File: src/rtl/addlist_feeder_if.sv
// addlist_feeder_if: memory read port plus 4-word group handshake between feeder and list adder.
interface addlist_feeder_if #(parameter int ADDR_W = 16);
    logic              mem_rd;
    logic [ADDR_W-1:0] mem_addr;
    logic [31:0]       mem_data;
    logic              data_request;
    logic              data_available;
    logic [3:0][31:0]  buffer;
    logic              last;
    modport master (
        output mem_rd, mem_addr, data_available, buffer, last,
        input  mem_data, data_request
    );
    modport slave (
        input  mem_rd, mem_addr, data_available, buffer, last,
        output mem_data, data_request
    );
endinterface

File: src/rtl/addlist_feeder.sv
// addlist_feeder: fetches a word list from sync-read memory and presents it as zero-padded 4-word groups.
module addlist_feeder #(
    parameter int ADDR_W = 16,
    parameter int LEN_W  = 16
) (
    input  logic              clk,
    input  logic              rst,
    input  logic              start,
    input  logic [ADDR_W-1:0] base_addr,
    input  logic [LEN_W-1:0]  length,
    output logic              busy,
    output logic              done,
    addlist_feeder_if.master  bus
);
    localparam logic [1:0] IDLE  = 2'd0;
    localparam logic [1:0] FETCH = 2'd1;
    localparam logic [1:0] READY = 2'd2;
    localparam logic [1:0] DONE  = 2'd3;
    logic [1:0]        state;
    logic [ADDR_W-1:0] addr;
    logic [LEN_W-1:0]  rem;
    logic [2:0]        cyc;
    logic              req_q;
    logic              consume;
    logic [2:0]        issue_k;
    logic [2:0]        cap_k;
    logic              issue_v;
    logic              cap_v;
    logic [LEN_W-1:0]  rem_next;
    // cyc counts cycles since entering FETCH: slot cyc+1 is issued, slot cyc-1 is captured
    assign issue_k  = cyc + 3'd1;
    assign cap_k    = cyc - 3'd1;
    assign issue_v  = rem > LEN_W'(issue_k);
    assign cap_v    = rem > LEN_W'(cap_k);
    assign rem_next = rem > LEN_W'(4) ? rem - LEN_W'(4) : '0;
    assign consume  = bus.data_request & ~req_q;
    assign busy     = state == FETCH || state == READY;
    always_ff @(posedge clk or negedge rst) begin
        if (!rst) begin
            state              <= IDLE;
            addr               <= '0;
            rem                <= '0;
            cyc                <= '0;
            req_q              <= 1'b0;
            done               <= 1'b0;
            bus.mem_rd         <= 1'b0;
            bus.mem_addr       <= '0;
            bus.data_available <= 1'b0;
            bus.buffer         <= '0;
            bus.last           <= 1'b0;
        end else begin
            req_q <= bus.data_request;
            case (state)
                IDLE, DONE: begin
                    if (start) begin
                        addr <= base_addr;
                        rem  <= length;
                        if (length == '0) begin
                            state <= DONE;
                            done  <= 1'b1;
                        end else begin
                            state        <= FETCH;
                            done         <= 1'b0;
                            cyc          <= '0;
                            bus.mem_rd   <= 1'b1;
                            bus.mem_addr <= base_addr;
                        end
                    end
                end
                FETCH: begin
                    cyc <= cyc + 3'd1;
                    if (cyc < 3'd3) begin
                        bus.mem_rd <= issue_v;
                        if (issue_v)
                            bus.mem_addr <= addr + ADDR_W'(issue_k);
                    end else begin
                        bus.mem_rd <= 1'b0;
                    end
                    if (cyc != 3'd0)
                        bus.buffer[cap_k[1:0]] <= cap_v ? bus.mem_data : 32'd0;
                    if (cyc == 3'd4) begin
                        state              <= READY;
                        bus.data_available <= 1'b1;
                        bus.last           <= rem <= LEN_W'(4);
                        addr               <= addr + ADDR_W'(4);
                        rem                <= rem_next;
                    end
                end
                READY: begin
                    if (consume) begin
                        bus.data_available <= 1'b0;
                        if (rem != '0) begin
                            state        <= FETCH;
                            cyc          <= '0;
                            bus.mem_rd   <= 1'b1;
                            bus.mem_addr <= addr;
                        end else begin
                            state    <= DONE;
                            bus.last <= 1'b0;
                            done     <= 1'b1;
                        end
                    end
                end
                default: state <= IDLE;
            endcase
        end
    end
endmodule
File: src/flat_wrapper.sv
// flat-port wrapper written by rule: the top's interface ports become plain ports
module addlist_feeder_flat 
#(
    parameter int ADDR_W = 16,
    parameter int LEN_W  = 16
)
  (clk, rst, start, base_addr, length, busy, done, bus_mem_rd, bus_mem_addr, bus_data_available, bus_buffer, bus_last, bus_mem_data, bus_data_request);
  addlist_feeder_if #(.ADDR_W(ADDR_W)) bus_i ();
  input  logic clk;
  input  logic rst;
  input  logic start;
  input  logic [ADDR_W-1:0] base_addr;
  input  logic [LEN_W-1:0] length;
  output logic busy;
  output logic done;
  output wire logic [$bits(bus_i.mem_rd)-1:0] bus_mem_rd;
  output wire logic [$bits(bus_i.mem_addr)-1:0] bus_mem_addr;
  output wire logic [$bits(bus_i.data_available)-1:0] bus_data_available;
  output wire logic [$bits(bus_i.buffer)-1:0] bus_buffer;
  output wire logic [$bits(bus_i.last)-1:0] bus_last;
  input wire logic [$bits(bus_i.mem_data)-1:0] bus_mem_data;
  input wire logic [$bits(bus_i.data_request)-1:0] bus_data_request;
  assign bus_mem_rd = bus_i.mem_rd;
  assign bus_mem_addr = bus_i.mem_addr;
  assign bus_data_available = bus_i.data_available;
  assign bus_buffer = bus_i.buffer;
  assign bus_last = bus_i.last;
  assign bus_i.mem_data = bus_mem_data;
  assign bus_i.data_request = bus_data_request;
  addlist_feeder #(.ADDR_W(ADDR_W), .LEN_W(LEN_W)) u_core (.clk(clk), .rst(rst), .start(start), .base_addr(base_addr), .length(length), .busy(busy), .done(done), .bus(bus_i));
endmodule
File: config.mk
export PLATFORM = asap7
export DESIGN_NAME = addlist_feeder_flat
export DESIGN_NICKNAME = d
export VERILOG_FILES = /design/src/rtl/addlist_feeder_if.sv /design/src/rtl/addlist_feeder.sv /design/src/flat_wrapper.sv
export SDC_FILE = /design/constraint.sdc
export NUM_CORES = 1
export LEC_CHECK = 0
export BUFFER_PORTS_ARGS = -buffer_cell BUFx4_ASAP7_75t_R
export CORE_ASPECT_RATIO = 1.75
export CORE_UTILIZATION = 51
export CORNER = TC
export DETAILED_ROUTE_END_ITERATION = 10
export PLACE_DENSITY = 0.78
export REMOVE_ABC_BUFFERS = 1
export SYNTH_ARGS = -nofsm -noshare
export SYNTH_HDL_FRONTEND = slang
export SYNTH_SLANG_ARGS = --single-unit
File: constraint.sdc
# times in ps, capacitances in fF
create_clock -name clk -period 370 [get_ports clk]
set_clock_uncertainty 20 [all_clocks]
set_input_delay 74 -clock clk [delete_from_list [all_inputs] [get_ports clk]]
set_output_delay 74 -clock clk [all_outputs]
set_load 2 [all_outputs]
==> results of run 1 <==
power groups by stage:
| stage | logic [mW] | clock network, mW | registers (mW) |
|---|---|---|---|
| 4_1_cts | 2.16 | 0.622 | 1.26 |
| 3_5_place_dp | 2.14 | 0 | 1.28 |
| 2_1_floorplan | 1.41 | 0 | 1.28 |
| 6_report | 2.19 | 0.617 | 1.26 |
| 5_1_grt | 2.29 | 0.640 | 1.28 |
| 3_3_place_gp | 2.12 | 0 | 1.27 |
repair_timing:
action                                 CTS  global route
hold buffers                             6             0
setup endpoints to repair               14            60
pin swaps                               13             4
endpoints found under the hold margin   42             0
resized for setup                        5             5
setup buffers                            2             8
final cells by class:
| type | count | share of cell area [%] |
|---|---|---|
| inverter | 169 | 3.89 |
| timing repair buffer | 296 | 16.0 |
| tap | 164 | 2.51 |
| clock inverter | 7 | 0.460 |
| sequential | 186 | 37.1 |
| multi-input combinational | 559 | 32.5 |
| tie | 186 | 4.28 |
| clock buffer | 24 | 3.37 |
logic make-up after synthesis:
| kind of cell | count (synthesis) |
|---|---|
| xor+xnor | 13 |
| other cells | 1 |
| fa+ha+maj | 3 |
| flops | 186 |
| simple gates | 256 |
| compound gates | 287 |
| buf+inv | 245 |
layer usage:
layer  global-route usage [%]  vias up
M4                       2.80      105
M7                          0        -
M3                       24.0      722
M1                          -     3975
M5                       3.47        0
M6                          0        0
M2                       25.1     5935
per-stage QoR:
| stage | util [%] | setup TNS [ps] |
|---|---|---|
| floorplan | - | -43963 |
| CTS | 67.4 | -150 |
| global placement | 64.5 | -268 |
| detailed placement | 64.5 | -334 |
| finish | 67.7 | -169 |
| global route | 67.7 | -327 |
path summary, 6_finish.rpt:
kind	start	endpoint	slack, ps	cells after the start
max	u_core.cyc[0]	u_core.bus.mem_addr[8]	-23	10
min reg2reg	u_core.bus.mem_rd	u_core.bus.mem_rd	36	1
min	length[1]	u_core.rem[1]	5	2
max in group asynchronous	rst	u_core.rem[2]	204	4
min in group asynchronous	rst	u_core.bus.buffer[46]	13	3
max reg2reg	u_core.cyc[0]	u_core.bus.mem_addr[8]	-23	10
sequential cells by signal (all words and copies together) (netlist names), 2 cells and up:
| name | flops |
|---|---|
| u_core.rem | 16 |
| u_core.addr | 16 |
| u_core.state | 2 |
| u_core.bus.buffer | 128 |
| u_core.bus.mem_addr | 16 |
| u_core.cyc | 3 |
Yosys cell counts:
| cell | n |
|---|---|
| DFFASRHQNx1 | 186 |
| INVx1 | 169 |
| NAND2x1 | 151 |
| OAI22x1 | 131 |
| BUFx2 | 70 |
| AO21x1 | 48 |
| OA21x2 | 25 |
| AND3x1 | 23 |
| OR3x1 | 20 |
| AND2x2 | 17 |
| OAI21x1 | 17 |
| AOI21x1 | 16 |
| NOR2x1 | 14 |
| AO32x1 | 12 |
| OA211x2 | 12 |
| OR4x1 | 12 |
| AO22x1 | 10 |
| AOI22x1 | 10 |
| XNOR2x2 | 9 |
| AND4x1 | 8 |
| OR2x2 | 6 |
| BUFx3 | 4 |
| OA22x2 | 4 |
| XOR2x2 | 4 |
| AND5x1 | 3 |
| BUFx6f | 2 |
| FAx1 | 2 |
| OR5x1 | 2 |
| AO221x1 | 1 |
| AO31x2 | 1 |
| MAJx2 | 1 |
| TIEHIx1 | 1 |
cell usage in the layout (no fill, tap or decap), types with 5 or more instances in the layout:
cell type	Yosys	routed
AND2x2	17	16
OR4x1	12	12
INVx1	169	168
AND4x1	8	7
OR2x2	6	5
OA21x2	25	25
NOR2x1	14	14
NAND2x1	151	151
BUFx6f	2	13
BUFx3	4	57
BUFx4	0	215
OAI21x1	17	17
OR3x1	20	20
AO22x1	10	10
AND3x1	23	23
AOI22x1	10	10
OAI22x1	131	131
TIEHIx1	1	186
AOI21x1	16	16
AO21x1	48	48
XNOR2x2	9	9
OA211x2	12	12
BUFx2	70	8
DFFASRHQNx1	186	186
AO32x1	12	12
BUFx16f	0	16
worst max-delay path: stages, from the launching register on:
cell and delay, ps:
DFFASRHQNx1 71, XOR2x2 45, FAx1 26, FAx1 32, NAND2x1 22, OR4x1 46
BUFx3 27, XNOR2x2 27, AO21x1 20, AND3x1 19, AOI21x1 13
==> reports/qor.yml, run 1 <==
yosys:
  synth_comb_area_leader: "compound AO/OA/AOI/OAI gates"
  syn_area_sq_um: 145
  synth_cells: 991
  synth.avg_cell_area_sq_um: 0.147
  ys_top_cells_by_area: "DFFASRHQNx1, OAI22x1, NAND2x1"
  synth-compound-area-share_pct: 24.9
  yosysSeqAreaShare_pct: 48.5
  synth_fa_ha_area_share_pct: 0.371
  synth_warnings: 1
  ys_seq_elements: 186
  synth.distinct_cells: 32
  synth.top_cell.area_share_pct: 48.5
  synth_top_area_cell: "DFFASRHQNx1"
  synth_xor_area_share_pct: 1.43
  yosys.area_share.simple_pct: 15.7
route:
  wirelength_um: 3280
  vias: 10737
  drc: 0
  dr.pass1.iters: 4
  drt_iter0_markers: 280
  routed-wl-m4_um: 347
  wl_m2_um: 1080
  post_drt_via_cell_ratio: 6.75
  wl_per_cell_um: 2.06
  top_layer: "M5"
  route.antenna.remaining_nets: 0
  wl_m3_um: 1730
worst_setup_path:
  worst-setup-path-type: "reg -> reg"
  critical_path_arrival_ps: 431
  cp_max_fo: 5
  start_kind: "flip-flop"
  crit_required_ps: 407
  crit_path_end_kind: "flip-flop"
placement:
  dp.cells: 1544
  place.port_buffers: 216
  dpl-instance-area_sq_um: 181
  post-dp-hpwl_um: 2480
  dp_slack_ps: -25.4
  globalplace.congestion: 0.564
cells_and_area:
  nets: 1485
  ff_latch_area_sq_um: 70.5
  antenna_cells: 0
  final_area_sq_um: 190
  fillers: 1475
  drive_gt1_share_pct: 28.6
  stdcell_count: 1591
  syn_to_final_growth_pct: 30.9
  multi_input_area_sq_um: 61.8
power_and_ir_drop:
  swShare_pct: 38.7
  switchingPower_mw: 1.57
  ir_drop_mv: 7.07
  p_leak_nw: 137
  power_mw: 4.07
  seq_power_share_pct: 31.0
  powerDensity_nw_per_um2: 21400
  pwr-share-clk_pct: 15.2
  p_int_mw: 2.50
  power_frac_comb_pct: 53.8
sta:
  max_slew.worst_pin.slew_ps: 142
  grt_setup_unrepaired: "yes"
  setup_slack_ps: -23.2
  period_needed_ps: 393
  whs_ps: 4.63
  worst_slew_margin_rel_pct: 55.7
  slew_violations: 0
  setup_viol: 12
  finalCritPeriodShare_pct: 106
  finalHoldViolations: 0
  fmax_ghz: 2.54
grt:
  grt_overflow: 0
  grt_pass1_vias: 10045
  grt_pass1_wl_um: 5200
  grt_max_degree: 64
  grt_usage_pct: 11.3
die:
  coreArea_sq_um: 281
  dieHeight_um: 24.3
  initial_core_util_pct: 51.7
  die_x_um: 14.8
  placementRows: 82
  io_pins: 217
  dieArea_sq_um: 359
cts:
  clk_pin_slew_ps: 15
  clock_latency_ps: 81
  clkSinkCount: 186
  clockBufferDepth: 2
  numCtsBuffers: 17
  cts_root_buffer: "BUFx8"
  cts_tree: "built"
  htree_levels: 4
flow_run:
  max_cap_violations: 0
min_path:
  hold_class: "in -> reg"
status:
  status: "finished, violations left"
  violations: "setup timing"
Note: power is estimated with default switching activity, not from simulation.
==> inputs of run 2 (changes only) <==
CORE_UTILIZATION = 50   (was 51)
PLACE_DENSITY = 0.77   (was 0.78)
==> reports/qor.yml, run 2 (synthesis gave the netlist of run 1 again) <==
cts:
  htree_levels: 4  # unchanged
  cts_tree: "built"  # unchanged
  numCtsBuffers: 17  # unchanged
  cts_root_buffer: "BUFx8"  # unchanged
  clkSinkCount: 186  # unchanged
  clockBufferDepth: 2  # unchanged
  clock_latency_ps: 80  # was 81 ps
  clk_pin_slew_ps: 15  # about the same
route:
  wirelength_um: 3230  # was 3280 um
  wl_m2_um: 1110  # was 1080 um
  wl_per_cell_um: 2.03  # was 2.06 um
  route.antenna.remaining_nets: 0  # unchanged
  drt_iter0_markers: 233  # was 280
  wl_m3_um: 1730  # about the same
  drc: 0  # unchanged
  dr.pass1.iters: 4  # unchanged
  routed-wl-m4_um: 293  # was 347 um
  vias: 10791  # was 10737
  post_drt_via_cell_ratio: 6.79  # was 6.75
sta:
  finalCritPeriodShare_pct: 106  # about the same
  finalHoldViolations: 0  # unchanged
  setup_slack_ps: -20.5  # was -23.2 ps
  period_needed_ps: 390  # was 393 ps
  setup_viol: 12  # unchanged
  fmax_ghz: 2.56  # was 2.54 GHz
  slew_violations: 0  # unchanged
  grt_setup_unrepaired: "yes"  # unchanged
  whs_ps: 4.64  # was 4.63 ps
  worst_slew_margin_rel_pct: 23.8  # was 55.7%
  setup_tns_ps: -147  # was -169 ps
  max_slew.worst_pin.slew_ps: 244  # was 142 ps
worst_setup_path:
  crit_path_end_kind: "flip-flop"  # unchanged
  worst-setup-path-type: "reg -> reg"  # unchanged
  critical_path_arrival_ps: 429  # was 431 ps
  rrSetupSlack_ps: -20  # was -23 ps
  start_kind: "flip-flop"  # unchanged
  crit_required_ps: 408  # was 407 ps
  cp_max_fo: 4  # was 5
die:
  coreArea_sq_um: 288  # was 281 sq um
  dieArea_sq_um: 366  # was 359 sq um
  placementRows: 83  # was 82
  die_x_um: 14.9  # was 14.8 um
  dieHeight_um: 24.6  # was 24.3 um
  io_pins: 217  # unchanged
  initial_core_util_pct: 50.5  # was 51.7%
placement:
  place.port_buffers: 216  # unchanged
  post-dp-hpwl_um: 2460  # was 2480 um
  globalplace.congestion: 0.557  # was 0.564
status:
  violations: "setup timing"  # unchanged
  status: "finished, violations left"  # unchanged
min_path:
  hold_class: "in -> reg"  # unchanged
power_and_ir_drop:
  power_mw: 4.06  # was 4.07 mW
  p_leak_nw: 138  # was 137 nW
  ir_drop_mv: 7.09  # was 7.07 mV
  powerDensity_nw_per_um2: 21300  # was 21400 nW/um^2
cells_and_area:
  syn_to_final_growth_pct: 31.2  # was 30.9%
  largest_reg_flops: 128  # unchanged
  nets: 1482  # was 1485
  layout_common_cells: "BUFx4, DFFASRHQNx1, TIEHIx1, INVx1, NAND2x1"  # unchanged
  drive_gt1_share_pct: 28.4  # was 28.6%
  antenna_cells: 0  # unchanged
  top_register: "u_core.bus.buffer"  # unchanged
  final_common_cell: "BUFx4"  # unchanged
grt:
  grt_overflow: 0  # unchanged
  grt_pass1_vias: 10076  # was 10045
  grt_pass1_wl_um: 5250  # was 5200 um
  grt_usage_pct: 10.9  # was 11.3%
  grt_max_degree: 71  # was 64
flow_run:
  max_cap_violations: 0  # unchanged
==> run 2: cell count changes in the layout (fill, tap and decap cells not counted), moves of 2 or more <==
cell,delta
BUFx3,-10
BUFx6f,+5
INVx5,+3
BUFx8,-2
==> run 2: stage by stage <==
step	util (%)	instances	worst slack [ps]	area, sq um
2_1_floorplan	-	1100	-455	148
3_3_place_gp	63.1	1547	-25.2	182
3_5_place_dp	63.1	1547	-28.7	182
4_1_cts	65.9	1586	-20.8	190
5_1_grt	66.2	1590	-30.6	191
6_report	66.2	1590	-20.5	191
==> run 2: layout make-up <==
class / count / area, sq um
clock inverters: 10 / 1.17
well taps: 166 / 4.84
flip-flops and latches: 186 / 70.5
repair buffers: 293 / 30.7
multi-input cells: 559 / 61.9
tie cells: 186 / 8.14
inverters: 169 / 7.44
fillers: 1485 / 97.4
clock buffers: 21 / 5.99
==> run 2: where the power goes <==
group / switching, mW / internal [mW]
combinational: 1.08 / 1.09
sequential: 0.243 / 1.03
clock: 0.257 / 0.357
==> run 2: critical path: stages, from the launching register on <==
cell and delay [ps]:
DFFASRHQNx1 67, XOR2x2 46, FAx1 27, FAx1 32, NAND2x1 24, OR4x1 46
OR3x1 35, XOR2x2 35, AO21x1 18, OA21x2 20
==> run 2: timing repair <==
| item | 4_1_cts | 5_1_grt |
|---|---|---|
| endpoints found under the hold margin | 7 | 2 |
| endpoints found under the setup margin | 18 | 64 |
| setup buffers | 4 | 2 |
| resized for setup | 4 | 13 |
| pin swaps | 16 | 5 |
| hold buffers | 4 | 2 |
==> run 2: path summary, 6_finish.rpt <==
path / start / to / cells past startpoint
max: u_core.cyc[0] / u_core.bus.mem_addr[12] / 9
min: base_addr[3] / u_core.addr[3] / 3
max reg2reg: u_core.cyc[0] / u_core.bus.mem_addr[12] / 9
min reg2reg: u_core.bus.buffer[74] / u_core.bus.buffer[74] / 1
max in group asynchronous: rst / u_core.bus.mem_addr[1] / 3
min in group asynchronous: rst / u_core.cyc[0] / 2
==> run 2: layer usage <==
layer / vias to the layer above / GRT usage (%) / part of all wire [%]
M7: - / 0 / 0
M6: 0 / 0 / 0
M5: 0 / 3.00 / 2.7
M4: 93 / 2.86 / 9.1
M3: 697 / 23.7 / 54
M2: 6032 / 23.5 / 34
M1: 3969 / - / -
==> inputs of run 3 (changes only) <==
--- a/config.mk
+++ b/config.mk
@@ -7,5 +7,4 @@
 export LEC_CHECK = 0
 export BUFFER_PORTS_ARGS = -buffer_cell BUFx4_ASAP7_75t_R
-export CORE_ASPECT_RATIO = 1.75
 export CORE_UTILIZATION = 50
 export CORNER = TC
@@ -13,4 +12,5 @@
 export PLACE_DENSITY = 0.77
 export REMOVE_ABC_BUFFERS = 1
+export SKIP_CTS_REPAIR_TIMING = 1
 export SYNTH_ARGS = -nofsm -noshare
 export SYNTH_HDL_FRONTEND = slang
--- a/constraint.sdc
+++ b/constraint.sdc
@@ -4,3 +4,3 @@
 set_input_delay 74 -clock clk [delete_from_list [all_inputs] [get_ports clk]]
 set_output_delay 74 -clock clk [all_outputs]
-set_load 2 [all_outputs]
+set_load 10 [all_outputs]
==> reports/qor.yml, run 3 (synthesis gave the netlist of run 1 again) <==
placement:
  post-dp-hpwl_um: 2440  # was 2460 um
  dp_slack_ps: -24.9  # was -28.7 ps
  place.port_buffers: 216  # unchanged
  dpl-instance-area_sq_um: 180  # was 182 sq um
  dp.cells: 1501  # was 1547
  globalplace.congestion: 0.536  # was 0.557
route:
  route.antenna.remaining_nets: 0  # unchanged
  dr.pass1.iters: 3  # was 4
  wl_m3_um: 1600  # was 1730 um
  post_drt_via_cell_ratio: 6.97  # was 6.79
  vias: 11063  # was 10791
  drt_iter0_markers: 351  # was 233
  wl_per_cell_um: 2.06  # was 2.03 um
  routed-wl-m4_um: 408  # was 293 um
  wl_m2_um: 1170  # was 1110 um
  wirelength_um: 3270  # was 3230 um
  drc: 0  # unchanged
worst_setup_path:
  start_kind: "flip-flop"  # unchanged
  cp_max_fo: 4  # unchanged
  crit_start: "u_core.cyc[0]"  # unchanged
  r2r-start: "u_core.cyc[0]"  # unchanged
  path_cells: "BUFx3, OR2x2, XNOR2x2, FAx1, NAND2x1, OR4x1, OR3x1, XOR2x2, AO21x1, OA21x2"  # was XOR2x2, FAx1, FAx1, NAND2x1, OR4x1, OR3x1, XOR2x2, AO21x1, OA21x2
  critPathSlowestCell: "DFFASRHQNx1"  # unchanged
  crit_required_ps: 416  # was 408 ps
  critical_path_arrival_ps: 439  # was 429 ps
  worst-setup-path-type: "reg -> reg"  # unchanged
  cp.buffers_inverters: 1  # was 0
  slowest_delay_ps: 70  # was 67 ps
  crit_family: "simple AND/OR/NAND/NOR gates"  # unchanged
  crit_path_end_kind: "flip-flop"  # unchanged
cells_and_area:
  multi_input_area_sq_um: 61.7  # was 61.9 sq um
  drive_gt1_share_pct: 30.2  # was 28.4%
  stdcell_count: 1587  # was 1590
  final_area_sq_um: 190  # was 191 sq um
  fillers: 1437  # was 1485
  antenna_cells: 0  # unchanged
  layout_common_cells: "BUFx4, DFFASRHQNx1, TIEHIx1, INVx1, NAND2x1"  # unchanged
  largest_reg_flops: 128  # unchanged
  final_common_cell: "BUFx4"  # unchanged
  syn_to_final_growth_pct: 31.0  # was 31.2%
  nets: 1520  # was 1482
  ff_latch_area_sq_um: 70.5  # unchanged
  top_register: "u_core.bus.buffer"  # unchanged
power_and_ir_drop:
  ir_drop_mv: 13.6  # was 7.09 mV
  p_leak_nw: 136  # was 138 nW
  powerDensity_nw_per_um2: 24400  # was 21300 nW/um^2
cts:
  clk_pin_slew_ps: 20  # was 15 ps
  cts_tree: "built"  # unchanged
  clockBufferDepth: 2  # unchanged
  htree_levels: 4  # unchanged
  numCtsBuffers: 17  # unchanged
  clock_latency_ps: 87  # was 80 ps
  clkSinkCount: 186  # unchanged
  cts_root_buffer: "BUFx4"  # was BUFx8
status:
  status: "finished, violations left"  # unchanged
  violations: "setup timing"  # unchanged
sta:
  finalHoldViolations: 0  # unchanged
  finalCritPeriodShare_pct: 106  # about the same
  grt_setup_unrepaired: "yes"  # unchanged
  setup_slack_ps: -23.6  # was -20.5 ps
  slew_violations: 0  # unchanged
  worst_slew_margin_rel_pct: 64.9  # was 23.8%
  whs_ps: 7.20  # was 4.64 ps
  setup_tns_ps: -171  # was -147 ps
  fmax_ghz: 2.54  # was 2.56 GHz
  setup_viol: 13  # was 12
  period_needed_ps: 394  # was 390 ps
  max_slew.worst_pin.slew_ps: 112  # was 244 ps
die:
  dieArea_sq_um: 363  # was 366 sq um
  coreArea_sq_um: 285  # was 288 sq um
  io_pins: 217  # unchanged
  dieHeight_um: 19.1  # was 24.6 um
  die_x_um: 19.1  # was 14.9 um
  initial_core_util_pct: 51.1  # was 50.5%
  placementRows: 62  # was 83
grt:
  grt_pass1_wl_um: 5080  # was 5250 um
  grt_usage_pct: 10.8  # was 10.9%
  grt_overflow: 0  # unchanged
  grt_pass1_vias: 9807  # was 10076
  grt_max_degree: 68  # was 71
flow_run:
  max_cap_violations: 0  # unchanged
min_path:
  hold_class: "in -> async"  # was in -> reg
-- run 3: cell count changes in the layout (fill, tap and decap cells not counted), sizes merged --
cell     before  now
BUF         314  349
CKINVDC       1    4
INV         178  179
-- run 3: layout make-up --
class / count / share of cell area [%]
tap: 124 / 1.90
multi-input combinational: 559 / 32.4
clock inverter: 14 / 1.16
sequential: 186 / 37.0
inverter: 169 / 3.88
timing repair buffer: 331 / 17.5
tie: 186 / 4.27
clock buffer: 18 / 1.86
-- run 3: worst paths after layout --
path,endpoint,slack [ps],cells past startpoint
max,u_core.bus.mem_addr[12],-24,10
min,u_core.bus.buffer[38],7,3
max reg2reg,u_core.bus.mem_addr[12],-24,10
min reg2reg,u_core.bus.buffer[65],36,1
max in group asynchronous,u_core.addr[3],223,4
min in group clk,u_core.bus.buffer[87],8,3
-- run 3: through the flow --
step | power [mW] | utilization (%)
after floorplan | 3.43 | -
after global placement | 4.14 | 63.3
after detailed placement | 4.17 | 63.3
after CTS | 4.63 | 65.3
after global routing | 4.78 | 66.9
final | 4.64 | 66.9
-- run 3: per-layer routing --
layer	share of wire, %	track usage [%]	vias to the layer above
M4	12	3.43	120
M1	-	-	4046
M5	2.8	2.56	0
M3	49	21.1	800
M6	0	0	0
M2	36	26.1	6097
M7	0	0	-
-- run 3: worst register-to-register path, stage by stage (launching register included) --
cell	delay (ps)
DFFASRHQNx1	70
BUFx3	27
OR2x2	25
XNOR2x2	30
FAx1	27
NAND2x1	23
OR4x1	41
OR3x1	36
XOR2x2	36
AO21x1	19
OA21x2	20
-- run 3: where the power goes --
group | total, mW | internal, mW | switching (mW)
Sequential | 1.27 | 1.03 | 0.244
Combinational | 2.91 | 1.10 | 1.82
Clock | 0.461 | 0.220 | 0.241
Total | 4.64 | 2.34 | 2.30
